### config.mk
export PLATFORM = ihp-sg13g2
export DESIGN_NAME = dmem_ctrl
export DESIGN_NICKNAME = d
export VERILOG_FILES = /design/src/rtl/dmem_ctrl_pkg.sv /design/src/rtl/dmem_ctrl_lane.sv /design/src/rtl/dmem_ctrl.sv
export SDC_FILE = /design/constraint.sdc
export NUM_CORES = 1
export LEC_CHECK = 0
export BUFFER_PORTS_ARGS = -buffer_cell sg13g2_buf_4
export CAP_MARGIN = 20
export CORE_MARGIN = 20
export CORE_UTILIZATION = 40
export CTS_CLUSTER_SIZE = 5
export DETAILED_ROUTE_END_ITERATION = 10
export GPL_TIMING_DRIVEN = 0
export SLEW_MARGIN = 5
export SYNTH_ARGS = -nofsm -noshare
export SYNTH_HDL_FRONTEND = slang
export SYNTH_SLANG_ARGS = --single-unit
### constraint.sdc
create_clock -name clk -period 1.5 [get_ports clk]
set_clock_uncertainty 0.1 [all_clocks]
set_input_delay 0.225 -clock clk [delete_from_list [all_inputs] [get_ports clk]]
set_output_delay 0.225 -clock clk [all_outputs]
set_load 0.02 [all_outputs]
### src/rtl/dmem_ctrl_pkg.sv
// Shared encodings and helpers for the data-memory access controller.
// Holds the access-size and FSM-state enums plus the alignment check.
package mem_pkg;

  typedef enum logic [1:0] {
    SZ_BYTE = 2'b00,
    SZ_HALF = 2'b01,
    SZ_WORD = 2'b10,
    SZ_RSVD = 2'b11
  } size_e;

  typedef enum logic [1:0] {
    ST_IDLE,
    ST_ACCESS,
    ST_WRITE,
    ST_DONE
  } state_e;

  // Reserved size always faults; halfwords need even, words 4-byte alignment.
  function automatic logic misaligned(input size_e size, input logic [1:0] lane);
    logic bad;
    bad = 1'b0;
    case (size)
      SZ_HALF: bad = lane[0];
      SZ_WORD: bad = |lane;
      SZ_RSVD: bad = 1'b1;
      default: bad = 1'b0;
    endcase
    return bad;
  endfunction

endpackage

### src/rtl/dmem_ctrl_lane.sv
// Byte/halfword lane handling: load extraction with sign/zero extension,
// and store merge of new data into an existing little-endian word.
module lane_unit
  import mem_pkg::*;
(
  input  logic [31:0] rd_word,
  input  logic [1:0]  lane_addr,
  input  size_e       size,
  input  logic        sext,
  input  logic [31:0] wdata,
  output logic [31:0] load_val,
  output logic [31:0] merged
);

  logic [4:0]  byte_sh;
  logic [4:0]  half_sh;
  logic [7:0]  byte_v;
  logic [15:0] half_v;

  assign byte_sh = {lane_addr, 3'b000};
  assign half_sh = {lane_addr[1], 4'b0000};
  assign byte_v  = rd_word[byte_sh +: 8];
  assign half_v  = rd_word[half_sh +: 16];

  always_comb begin
    load_val = rd_word;
    case (size)
      SZ_BYTE: load_val = {{24{sext & byte_v[7]}}, byte_v};
      SZ_HALF: load_val = {{16{sext & half_v[15]}}, half_v};
      default: load_val = rd_word;
    endcase
  end

  always_comb begin
    merged = rd_word;
    case (size)
      SZ_BYTE: merged[byte_sh +: 8]  = wdata[7:0];
      SZ_HALF: merged[half_sh +: 16] = wdata[15:0];
      default: merged = wdata;
    endcase
  end

endmodule

### src/rtl/dmem_ctrl.sv
// Data-memory access controller: one load/store at a time against a
// word-wide single-port RAM, sub-word stores done by read-modify-write.
module dmem_ctrl
  import mem_pkg::*;
#(
  parameter int unsigned ADDR_W = 10
) (
  input  logic              clk,
  input  logic              rst,
  input  logic              req,
  input  logic              wr,
  input  logic [1:0]        size,
  input  logic              sext,
  input  logic [ADDR_W+1:0] addr,
  input  logic [31:0]       wdata,
  output logic              ready,
  output logic              done,
  output logic              err,
  output logic [31:0]       rdata,
  output logic [ADDR_W-1:0] ram_addr,
  output logic [31:0]       ram_din,
  output logic              ram_we,
  input  logic [31:0]       ram_dout
);

  state_e            state_q, state_d;
  logic              wr_q, wr_d;
  size_e             size_q, size_d;
  logic              sext_q, sext_d;
  logic [ADDR_W+1:0] addr_q, addr_d;
  logic [31:0]       wdata_q, wdata_d;
  logic [31:0]       merged_q, merged_d;
  logic [31:0]       rdata_q, rdata_d;
  logic              err_q, err_d;

  logic [31:0]       load_val;
  logic [31:0]       merged_w;
  logic              bad;
  logic              we;

  lane_unit u_lane (
    .rd_word   (ram_dout),
    .lane_addr (addr_q[1:0]),
    .size      (size_q),
    .sext      (sext_q),
    .wdata     (wdata_q),
    .load_val  (load_val),
    .merged    (merged_w)
  );

  assign bad = misaligned(size_q, addr_q[1:0]);

  always_comb begin
    state_d  = state_q;
    wr_d     = wr_q;
    size_d   = size_q;
    sext_d   = sext_q;
    addr_d   = addr_q;
    wdata_d  = wdata_q;
    merged_d = merged_q;
    rdata_d  = rdata_q;
    err_d    = err_q;
    we       = 1'b0;
    ram_din  = '0;
    case (state_q)
      ST_IDLE: begin
        if (req) begin
          wr_d    = wr;
          size_d  = size_e'(size);
          sext_d  = sext;
          addr_d  = addr;
          wdata_d = wdata;
          err_d   = 1'b0;
          state_d = ST_ACCESS;
        end
      end
      ST_ACCESS: begin
        if (bad) begin
          err_d   = 1'b1;
          state_d = ST_DONE;
        end else if (!wr_q) begin
          rdata_d = load_val;
          state_d = ST_DONE;
        end else if (size_q == SZ_WORD) begin
          we      = 1'b1;
          ram_din = wdata_q;
          state_d = ST_DONE;
        end else begin
          merged_d = merged_w;
          state_d  = ST_WRITE;
        end
      end
      ST_WRITE: begin
        we      = 1'b1;
        ram_din = merged_q;
        state_d = ST_DONE;
      end
      ST_DONE: state_d = ST_IDLE;
      default: state_d = ST_IDLE;
    endcase
  end

  always_ff @(posedge clk) begin
    if (rst) begin
      state_q  <= ST_IDLE;
      wr_q     <= 1'b0;
      size_q   <= SZ_BYTE;
      sext_q   <= 1'b0;
      addr_q   <= '0;
      wdata_q  <= '0;
      merged_q <= '0;
      rdata_q  <= '0;
      err_q    <= 1'b0;
    end else begin
      state_q  <= state_d;
      wr_q     <= wr_d;
      size_q   <= size_d;
      sext_q   <= sext_d;
      addr_q   <= addr_d;
      wdata_q  <= wdata_d;
      merged_q <= merged_d;
      rdata_q  <= rdata_d;
      err_q    <= err_d;
    end
  end

  // Write enable is combinational, so reset must mask it directly to abort a pending write.
  assign ram_we   = we & ~rst;
  assign ram_addr = addr_q[ADDR_W+1:2];
  assign ready    = (state_q == ST_IDLE);
  assign done     = (state_q == ST_DONE);
  assign err      = done & err_q;
  assign rdata    = rdata_q;

endmodule

Word level (Yosys, flattened, before mapping)
Index checks and enable logic that the tools add are counted.

word-level totals
  register bits after elaboration = 115
  bits of input ports = 83

operators by class
  add/sub/neg operators = 2
  equality and inequality tests = 8
  shift operators = 6
  multiplexer cells = 21
  bitwise operators = 8
  reductions and logical operators = 8

operators with widths
  kind                                                   number
  one-hot mux 32 bit (2 select lines)                    3
  2-to-1 mux 32 bit                                      3
  bitwise mux 32 bit                                     2
  variable shift 16 x 7 -> 32 bit, first input constant  1
  variable shift 8 x 7 -> 32 bit, first input constant   1
  indexed part select 16 x 7 -> 32 bit                   1
  indexed part select 32 x 6 -> 16 bit                   1
  indexed part select 32 x 6 -> 8 bit                    1
  indexed part select 8 x 7 -> 32 bit                    1
  negation 5 -> 7 bit                                    2
  equality test 2 bit, second input constant             4
  2-to-1 mux 1 bit                                       8
  one-hot mux 2 bit (4 select lines)                     1
  AND reduction 3 bit                                    2
  bitwise AND 1 bit                                      4
  equality test 2 x 1 -> 1 bit, second input constant    2
  zero test 2 bit                                        2
  inequality test 2 bit, second input constant           2
  inverter 1 bit                                         4
  one-hot mux 1 bit (2 select lines)                     2
  AND reduction 4 bit                                    1
  one-hot mux 1 bit (3 select lines)                     1
  2-to-1 mux 2 bit                                       1
  AND reduction 2 bit                                    1
  2 further kinds                                        2

Longest topological paths before layout
Gate-level depths: netlist of the first run.

  depth after elaboration = 6
  mapped depth = 9
  gate-level depth less buffers = 5

Hierarchy
From an unflattened synthesis of the first run, not the netlist that was laid out.

unflattened totals
  cell total of the unflattened synthesis = 832
  area total of the unflattened synthesis = 12273.0 sq um

modules (own cells, without submodules)
  module     times used  cells each  area each (sq um)
  dmem_ctrl  1           607         9774.8
  lane_unit  1           225         2498.2

Worst setup path before layout of the first run
Ideal clock, no wire load.

  path kind = flip-flop to output port
  start = register state_q[1]
  end = output port ram_we
  arrival = 0.904 ns
  required time = 1.175 ns
  setup slack = 0.271 ns
  stages on the path, launching flop included = 9
  cells stage by stage = dfrbpq_1 buf_2 inv_1 nand4_1 nor2b_1 buf_2 buf_2 nor2_1 nor2_1

between the ends
  word-level cells in the longest chain between the ends = 3
  elaborated cells on any way between the ends = 4

RTL lines
  item                                                                 RTL line          source
  start: declaration                                                   dmem_ctrl.sv:26   state_e state_q, state_d;
  start signal: assignment                                             dmem_ctrl.sv:115  state_q <= state_d;
  equality test 2 bit or equality test 2 x 1 -> 1 bit (tied branches)  dmem_ctrl.sv:65   case (state_q)
  one-hot mux 1 bit (2 select lines) (*)                               dmem_ctrl.sv:65
  bitwise AND 1 bit (*)                                                dmem_ctrl.sv:128  assign ram_we = we & ~rst;
  end: declaration                                                     dmem_ctrl.sv:22   output logic ram_we,

Mark *: on every way between the ends. The rest lies on a longest branch, timed or not.

Worst setup path in the final report of the first run
  start = register size_q[0]
  end = output port ram_din[29]

between the ends
  word-level cells in the longest chain between the ends = 5
  elaborated cells on any way between the ends = 8

RTL lines
  item                                     RTL line                              source
  start: declaration                       dmem_ctrl.sv:28                       size_e size_q, size_d;
  start signal: assignment                 dmem_ctrl.sv:117                      size_q <= size_d;
  equality test 2 bit                      dmem_ctrl_pkg.sv:23, dmem_ctrl.sv:84
  2-to-1 mux 32 bit                        dmem_ctrl.sv:84                       end else if (size_q == SZ_WORD) begin
  2-to-1 mux 32 bit                        dmem_ctrl.sv:81                       end else if (!wr_q) begin
  2-to-1 mux 32 bit (*)                    dmem_ctrl.sv:78                       if (bad) begin
  one-hot mux 32 bit (2 select lines) (*)  dmem_ctrl.sv:65
  end: declaration                         dmem_ctrl.sv:21                       output logic [31:0] ram_din,

Marked as above.

==> results.tsv, run 1 <==
stage	metric	value	unit
final_layout	area grow syn2layout	58.7	%
critical_path	R2R Path End	merged_q[23]$_SDFFE_PP0P_	
floorplanning	die area	45500	um2
cts	Clock Tree Root	buf_8	
yosys	most instantiated library cell after synthesis	nand2_1	
critical_path	reg2reg setup slack	20	ps
cts	clk sinks	115	
grt	total track usage	10.8	%
critical_path	Worst Setup End Kind	primary output	
sta	Period minus WS final	1680	ps
grt	first-pass GRT wire length	53500	um
sta	final worst slack	-183	ps
power	Pleak	820	nW
placed_design	Post-Place Cells	1103	
hold_path	worst hold-check path type	input port to flop	
yosys	yosys warns	1	
critical_path	Critical Path Slowest Stage Cell	dfrbpq_1	
cts	TritonCTS clock tree	built	
floorplanning	Die H	213	um
grt	Congestion Overflow GR	0	
yosys	mux cell area share after synthesis	8.33	%
yosys	compound-cell area share of the yosys netlist	19.2	%
yosys	ranking of synthesized cells by area	dfrbpq_1 47%, mux2_1 8.0%, nand2_1 7.3%	
floorplanning	core area	29400	um2
critical_path	origin of the critical flop-to-flop path	addr_q[1]$_SDFFE_PP0P_	
yosys	area share of xor/xnor cells in the synthesized design	0.121	%
sta	final hold violations	0	
sta	unrepaired setup endpoints after global routing	true	
job	maxcap violations	0	
placed_design	dpl ws	-302	ps
route	Routed Antenna Nets	0	
floorplanning	number of top-level pins	161	
final_layout	Total Nets Final	1319	
yosys	Yosys reg bits	115	
sta	Tcrit/Tclk final	112	%
floorplanning	FP Rows	45	
critical_path	Register-to-Register Path Depth	8	
cts	Clock transition at path regs	20	ps
yosys	Cells after Synth	772	
floorplanning	initial core utilization	40.8	%
yosys	cell taking the most area after synthesis	dfrbpq_1	
sta	hold_ws	43.4	ps
critical_path	Critical Path, Cell by Cell	buf_8 > nor3_2 > nor2b_2 > buf_8 > buf_16 > buf_16 > a22oi_1 > inv_1 > buf_4	
grt	initial antenna violation count	0	
floorplanning	DIE WIDTH	213	um
hold_path	WHS Endpoint	rdata[17]$_SDFFE_PP0P_	
route	routed vias	6983	
placed_design	Port-buffer cells	159	
critical_path	Req. time, crit path	1170	ps
critical_path	crit-path max cell delay	180	ps
yosys	Syn Area/Cell	15.5	um2
final_layout	final cell count without fillers	1247	
placed_design	Final GP Congestion	0.542	
final_layout	Final Util	64.8	%
critical_path	Startpoint Class	flop	
yosys	Mapped Area	12000	um2
yosys	Seq/Total Area, Yosys	46.9	%
route	Pre-Repair DR Iteration Count	4	
yosys	simple-gate share of the synthesized area	15.3	%
sta	Worst slew margin	88.4	%
sta	setup TNS	-4490	ps
outcome	outcome	finished with violations	
yosys	area share of the leading cell type in the synthesized netlist	46.9	%
critical_path	crit path max fanout	8	
power	worst-case vdd ir drop	39.1	mV
route	mean number of vias per cell	5.60	
route	DRC	0	
sta	max-fanout violation count	1	
cts	cts bufs inserted	49	
yosys	Post-synth top cells	121 x nand2_1, 115 x dfrbpq_1, 83 x a21oi_1	
floorplanning	Tap Cells	0	
sta	endpoints failing setup	33	
final_layout	ant diodes	0	
route	1st-iter DRT viols	426	
power	power per cell area	560	nW/um2
cts	CTS H-tree lvls	5	
sta	Max Freq	0.594	GHz
route	wire length per cell	29.8	um
hold_path	min-delay src	ram_dout[17]	
grt	pin count of the biggest net entering global routing	17	
final_layout	share of layout cells above drive strength 1	25.0	%
grt	vias in the first global route	7242	
critical_path	crit path DAT	1360	ps
yosys	largest family of logic cells by synthesized area	compound AO/OA/AOI/OAI gates	
outcome	failing checks	max-fanout violations, negative setup slack	
sta	worst slew pin tran	291	ps
cts	Clock Latency Late Sink	370	ps
cts	Max Buffers Root-to-Sink	3	
yosys	library cells used by synthesis	32	
sta	max-slew violations	0	
route	total length of routed wires	37100	um
hold_path	Hold Crit Depth	4	
yosys	Synth Flop Type	dfrbpq_1	
critical_path	critical path class	flop to primary output	
placed_design	DPL Wire Length	28800	um
[layout by cell type, fill, tap and decap left out, drive strengths merged]
| cell | instances |
|---|---|
| buf | 364 |
| nand2 | 123 |
| tiehi | 115 |
| dfrbpq | 115 |
| inv | 93 |
| a21oi | 85 |
| dlygate4sd3 | 63 |
| a22oi | 60 |
| mux2 | 53 |
| nor2 | 41 |
| a221oi | 34 |
| o21ai | 19 |
| nor3 | 18 |
| a21o | 16 |
| nor2b | 12 |
| nand2b | 9 |
| nand3b | 7 |
| and2 | 6 |
| or2 | 6 |
| nand3 | 2 |
| nor4 | 2 |
| nand4 | 1 |
| xnor2 | 1 |
| mux4 | 1 |
| or4 | 1 |
[registers in the layout, summed over array words and instances (netlist names)]
name      flops
addr_q       12
rdata        32
merged_q     32
err_q         1
wr_q          1
sext_q        1
wdata_q      32
state_q       2
size_q        2
[worst max-delay path: cells and delay by family, from the launching register on]
| kind | cells | cell delay (ps) |
|---|---|---|
| buffers and inverters | 6 | 490 |
| flip-flops | 1 | 180 |
| AO/OA/AOI/OAI | 1 | 80 |
| AND/OR/NAND/NOR | 2 | 230 |
[per-stage QoR]
step	total power, W	cell area (um2)
6_report	0.0107	19100
5_1_grt	0.0110	19100
4_1_cts	0.0106	18600
3_5_place_dp	0.00598	15600
3_3_place_gp	0.00589	15100
2_1_floorplan	0.00535	12800
[power breakdown]
group          switching, W  internal, W
Sequential         0.000117      0.00446
Combinational      0.000813     0.000800
Clock               0.00130      0.00318
[kinds of logic (layout without fill, tap and decap cells)]
| group | after synthesis | count (layout) |
|---|---|---|
| and+or+nand+nor | 228 | 228 |
| AOI/OAI and AO/OA | 214 | 214 |
| xor gates and xnor gates | 1 | 1 |
| buffers and inverters | 159 | 520 |
| other | 1 | 115 |
| muxes | 54 | 54 |
| DFF | 115 | 115 |
[routing by layer]
metal   vias to the layer above  track usage [%]  routed length [um]
Metal4                        7            0.530                1930
Metal3                      234             18.1               17200
Metal5                        -                0                  66
Metal1                     3564                -                   -
Metal2                     3178             25.2               17900
[cell type report]
| type | count | area (um2) |
|---|---|---|
| Buffer | 77 | 887 |
| Clock buffer | 49 | 1500 |
| Clock inverter | 13 | 70.8 |
| Fill cell | 1501 | 10300 |
| Inverter | 80 | 450 |
| Multi-Input combinational cell | 497 | 5190 |
| Sequential cell | 115 | 5640 |
| Tie cell | 115 | 835 |
| Timing Repair Buffer | 301 | 4470 |
[worst max path at each step]
stage                            start                endpoint  slack, ps  depth (start not counted)
3_3_place_gp   state_q[1]$_SDFFE_PP0P_             ram_din[28]        -30                          7
2_1_floorplan  state_q[1]$_SDFFE_PP0P_                  ram_we        270                          8
3_5_place_dp    size_q[1]$_SDFFE_PP0P_  rdata[15]$_SDFFE_PP0P_       -300                          9
5_1_grt         size_q[0]$_SDFFE_PP0P_             ram_din[28]       -250                          9
6_report        size_q[0]$_SDFFE_PP0P_             ram_din[29]       -180                          9
4_1_cts         size_q[1]$_SDFFE_PP0P_             ram_din[28]       -210                         10
[timing repair]
item                                   4_1_cts  5_1_grt
hold buffers                                53       10
gates resized for setup                     83       44
endpoints found under the hold margin       53       10
pin swaps                                   21       16
setup buffers                                9       13
setup endpoints to repair                  113       75
Power figures use the tool's default switching activity.
==> run 2: changes to the inputs <==
--- a/config.mk
+++ b/config.mk
@@ -9,6 +9,7 @@
 export CAP_MARGIN = 20
 export CORE_MARGIN = 20
 export CORE_UTILIZATION = 40
+export CTS_BUF_LIST = sg13g2_buf_4
 export CTS_CLUSTER_SIZE = 5
 export DETAILED_ROUTE_END_ITERATION = 10
 export GPL_TIMING_DRIVEN = 0
==> run 2 against run 1 <==
The run still ends with max-fanout violations, negative setup slack unresolved. Count of clock-buffer cells in the layout stayed put. Setup slack got worse by 14 ps. Worst hold slack got worse by 11 ps. Critical path depth unchanged. Sequential power barely moved. Sequential cell count is the same. Non-clock buffer count fell by 3. Fmax down 0.84%. Critical path type unchanged. Largest power group unchanged.
==> results.tsv, run 2 (synthesis results as in run 1) <==
stage	metric	value	unit
outcome	outcome	finished with violations	
outcome	failing checks	max-fanout violations, negative setup slack	
final_layout	share of layout cells above drive strength 1	25.6	%
critical_path	critical path class	flop to primary output	
sta	endpoints failing setup	33	
grt	pin count of the biggest net entering global routing	17	
route	Pre-Repair DR Iteration Count	4	
final_layout	Final Util	62.4	%
power	Sw Ratio	22.0	%
power	clock power share	25.4	%
final_layout	storage element area	5640	um2
critical_path	Startpoint Class	flop	
cts	Clock Tree Root	buf_4	
grt	first-pass GRT wire length	53200	um
critical_path	crit path max fanout	8	
grt	vias in the first global route	7225	
sta	max-fanout violation count	1	
power	Pint	0.00650	W
final_layout	ant diodes	0	
route	routed vias	7022	
route	total length of routed wires	36800	um
route	Routed Antenna Nets	0	
sta	max-slew violations	0	
power	worst-case vdd ir drop	11.6	mV
floorplanning	core area	29400	um2
final_layout	Total Nets Final	1316	
hold_path	worst hold-check path type	input port to flop	
sta	worst slew pin tran	297	ps
cts	CTS H-tree lvls	5	
job	maxcap violations	0	
route	wire length on Metal2	17500	um
route	Metal4 wire length	2000	um
sta	hold_ws	32.7	ps
power	PnR Total Power	0.00833	W
cts	Clock transition at path regs	40	ps
route	Metal3 wire length	17200	um
sta	final worst slack	-197	ps
placed_design	Post-Place Cells	1103	
final_layout	most frequent cells in the layout	205 x buf_4, 120 x nand2_1, 115 x tiehi	
power	Flop pwr share	54.8	%
power	Switch Pwr	0.00183	W
grt	initial antenna violation count	0	
floorplanning	initial core utilization	40.8	%
route	mean number of vias per cell	5.64	
grt	total track usage	10.7	%
sta	Max Freq	0.589	GHz
floorplanning	Die H	213	um
cts	clk sinks	115	
critical_path	crit path DAT	1370	ps
critical_path	Req. time, crit path	1170	ps
floorplanning	number of top-level pins	161	
floorplanning	die area	45500	um2
cts	TritonCTS clock tree	built	
floorplanning	DIE WIDTH	213	um
cts	Max Buffers Root-to-Sink	3	
placed_design	DPL Wire Length	28800	um
route	DRC	0	
cts	Clock Latency Late Sink	390	ps
critical_path	Worst Setup End Kind	primary output	
power	Combinational Power Share	19.8	%
power	power per cell area	454	nW/um2
final_layout	area grow syn2layout	52.8	%
final_layout	fill count	1553	
sta	final hold violations	0	
final_layout	area of the multi-input gates	5190	um2
placed_design	Final GP Congestion	0.542	
final_layout	final cell count without fillers	1244	
route	wire length per cell	29.6	um
cts	cts bufs inserted	49	
route	1st-iter DRT viols	424	
floorplanning	FP Rows	45	
grt	Congestion Overflow GR	0	
sta	Period minus WS final	1700	ps
final_layout	most common cell after layout, fill and taps aside	buf_4	
floorplanning	Tap Cells	0	
power	Pleak	841	nW
placed_design	Port-buffer cells	159	
sta	Worst slew margin	88.1	%
sta	unrepaired setup endpoints after global routing	true	
sta	Tcrit/Tclk final	113	%
[run 2: cell types whose count changed in the layout (fill, tap and decap cells not counted), sizes merged]
cell	change
dlygate4sd3	-3
[run 2: metal layers]
metal / up-vias / share of wire [%] / GRT usage [%]
Metal4: 21 / 5.4 / 0.501
Metal3: 256 / 47 / 18.1
Metal2: 3180 / 48 / 24.7
Metal1: 3565 / - / -
Metal5: - / 0.40 / 0
[run 2: cell type report]
type	instances	share of cell area, %
buffer	75	4.76
clock buffer	49	3.88
clock inverter	13	0.386
inverter	80	2.45
multi-input combinational	497	28.3
sequential	115	30.8
tie	115	4.55
timing repair buffer	300	24.9
[run 2: per-stage QoR]
| stage | area [um2] | setup slack (ps) | setup TNS, ps |
|---|---|---|---|
| after floorplan | 12800 | 271 | 0 |
| after global placement | 15100 | -25.5 | -91.5 |
| after detailed placement | 15600 | -302 | -17370 |
| after CTS | 17900 | -235 | -6960 |
| after global routing | 18300 | -297 | -8470 |
| final | 18300 | -197 | -5250 |
[run 2: final timing paths]
path / start / end / slack [ps] / depth (start not counted)
hold reg to reg: wdata_q[21]$_SDFFE_PP0P_ / wdata_q[21]$_SDFFE_PP0P_ / 200 / 2
hold / removal: ram_dout[22] / rdata[22]$_SDFFE_PP0P_ / 30 / 4
setup / recovery: size_q[0]$_SDFFE_PP0P_ / ram_din[3] / -200 / 9
setup reg to reg: size_q[0]$_SDFFE_PP0P_ / rdata[4]$_SDFFE_PP0P_ / 40 / 10
[run 2: worst max-delay path, cell delays in order (launching register included)]
cell and delay, ps:
dfrbpq_1 180, buf_8 80, nor3_2 100, nor2b_2 140, buf_8 110, buf_8 80
buf_16 70, a22oi_1 60, inv_1 70, buf_8 80
[run 2: power by group through the flow]
stage,sequential (W),combinational [W],clock (W)
2_1_floorplan,0.00460,0.000756,0
3_3_place_gp,0.00460,0.00129,0
6_report,0.00456,0.00165,0.00212
5_1_grt,0.00458,0.00177,0.00230
4_1_cts,0.00457,0.00153,0.00214
3_5_place_dp,0.00460,0.00138,0
[run 2: repair_timing]
item | 4_1_cts | 5_1_grt
endpoints found under the hold margin | 60 | 3
endpoints found under the setup margin | 117 | 102
setup buffers | 8 | 16
resized for setup | 93 | 59
hold buffers | 58 | 2
pin swaps | 20 | 17
==> run 3: changes to the inputs <==
--- a/config.mk
+++ b/config.mk
@@ -7,6 +7,7 @@
 export LEC_CHECK = 0
 export BUFFER_PORTS_ARGS = -buffer_cell sg13g2_buf_4
 export CAP_MARGIN = 20
+export CORE_ASPECT_RATIO = 0.6
 export CORE_MARGIN = 20
 export CORE_UTILIZATION = 40
 export CTS_BUF_LIST = sg13g2_buf_4
==> run 3 against run 2 <==
The flow still finishes with violations (max-fanout violations, negative setup slack). Wire length is 5.8% higher. Die area is 1.0% higher. Final cell count is 0.88% higher. Total power is 2.1% higher. Global-route usage is 0.18 points higher. Core utilization is 2.5 points higher. Sequential share of layout area is 0.43 points lower. Sequential power hardly changed. Non-clock buffer count is 11 higher. Critical path depth stayed put. Count of clock-buffer cells in the layout stayed put. Sequential cell count stayed put. Critical endpoint is now ram_din[19]. Largest power group unchanged.
==> results.tsv, run 3 (synthesis results as in run 1) <==
stage	metric	value	unit
final_layout	share of layout cells above drive strength 1	26.1	%
power	Pleak	789	nW
grt	vias in the first global route	7364	
sta	worst slew pin tran	283	ps
critical_path	Critical Path, Cell by Cell	buf_8 > nand4_1 > nor2b_1 > buf_4 > buf_8 > buf_16 > a22oi_1 > inv_1 > buf_4	
cts	TritonCTS clock tree	built	
placed_design	Final GP Congestion	0.519	
sta	Period minus WS final	1800	ps
floorplanning	initial core utilization	41.8	%
cts	Clock transition at path regs	40	ps
final_layout	fill count	1446	
route	Pre-Repair DR Iteration Count	4	
critical_path	Worst Setup End Kind	primary output	
route	wire length on Metal2	17800	um
grt	pin count of the biggest net entering global routing	17	
grt	Congestion Overflow GR	0	
outcome	failing checks	max-fanout violations, negative setup slack	
route	DRC	0	
sta	Max Freq	0.555	GHz
placed_design	dpl ws	-634	ps
floorplanning	DIE WIDTH	264	um
floorplanning	FP Rows	34	
sta	Tcrit/Tclk final	120	%
placed_design	Post-Place Cells	1103	
final_layout	most common cell after layout, fill and taps aside	buf_4	
hold_path	worst hold-check path type	input port to flop	
critical_path	crit path DAT	1480	ps
sta	max-slew violations	0	
cts	Clock Tree Root	buf_4	
final_layout	final cell count without fillers	1255	
grt	initial antenna violation count	0	
critical_path	Req. time, crit path	1170	ps
route	total length of routed wires	39000	um
grt	first-pass GRT wire length	55500	um
floorplanning	core area	28700	um2
sta	Worst slew margin	88.7	%
floorplanning	Die H	174	um
sta	max-fanout violation count	1	
route	mean number of vias per cell	5.72	
cts	Clock Latency Late Sink	390	ps
critical_path	critical path class	flop to primary output	
cts	clk sinks	115	
cts	cts bufs inserted	49	
cts	Max Buffers Root-to-Sink	3	
power	worst-case vdd ir drop	19.4	mV
final_layout	most frequent cells in the layout	200 x buf_4, 119 x nand2_1, 115 x tiehi	
final_layout	Total Nets Final	1327	
cts	CTS H-tree lvls	5	
route	Routed Antenna Nets	0	
floorplanning	Tap Cells	0	
floorplanning	die area	45900	um2
final_layout	Final Util	64.8	%
route	routed vias	7180	
grt	total track usage	10.8	%
job	maxcap violations	0	
critical_path	Critical Path Slowest Stage Cell	dfrbpq_2	
critical_path	Startpoint Class	flop	
final_layout	ant diodes	0	
sta	endpoints failing setup	57	
critical_path	crit path max fanout	8	
final_layout	area grow syn2layout	55.0	%
outcome	outcome	finished with violations	
sta	final worst slack	-301	ps
power	power per cell area	457	nW/um2
critical_path	crit-path max cell delay	200	ps
route	Metal4 wire length	1580	um
placed_design	Port-buffer cells	159	
sta	final hold violations	0	
route	1st-iter DRT viols	479	
sta	unrepaired setup endpoints after global routing	true	
placed_design	DPL Wire Length	30200	um
floorplanning	number of top-level pins	161	
sta	hold_ws	20.6	ps
route	wire length per cell	31.0	um
route	Metal3 wire length	19300	um
-- run 3: final timing paths --
path                                        startpoint                      to  slack, ps  cells after the start
worst max-delay path            size_q[1]$_SDFFE_PP0P_             ram_din[19]       -300                      9
worst max register to register  addr_q[1]$_SDFFE_PP0P_  rdata[27]$_SDFFE_PP0P_        -90                     12
worst min-delay path                      ram_dout[17]  rdata[17]$_SDFFE_PP0P_         20                      4
worst min register to register  addr_q[3]$_SDFFE_PP0P_  addr_q[3]$_SDFFE_PP0P_        200                      2
-- run 3: per-layer routing --
layer	vias to the layer above	track usage, %	share of wire, %
Metal4	27	0.169	4.1
Metal3	275	20.1	50
Metal5	-	0.0825	0.72
Metal2	3307	23.2	46
Metal1	3571	-	-
-- run 3: timing repair --
action / CTS / global route
setup buffers: 13 / 29
hold endpoints to repair: 62 / 5
hold buffers: 60 / 5
setup endpoints to repair: 116 / 105
pin swaps: 27 / 22
resized for setup: 105 / 55
-- run 3: area by class of cell --
type	instances	area, um2	area share, %
buffer	75	898	4.83
multi-input combinational	497	5210	28.0
sequential	115	5640	30.3
clock buffer	49	711	3.82
inverter	80	452	2.43
clock inverter	13	70.8	0.380
timing repair buffer	311	4780	25.7
tie	115	835	4.49
-- run 3: metrics by stage --
step | power, W | instance area, um2 | setup TNS [ps]
floorplan | 0.00535 | 12800 | 0
detailed placement | 0.00600 | 15600 | -26550
finish | 0.00851 | 18600 | -9500
CTS | 0.00832 | 18100 | -7950
global placement | 0.00591 | 15100 | 0
global route | 0.00880 | 18600 | -14310
-- run 3: power by group --
group          switching, W  internal [W]
Sequential         0.000117       0.00445
Combinational      0.000866      0.000894
Clock              0.000966       0.00122
-- run 3: critical path: cells and delay by family, from the launching register on --
kind	cells	cell delay [ps]
buffers and inverters	6	540
AND/OR/NAND/NOR	2	250
flip-flops	1	200
AO/OA/AOI/OAI	1	100
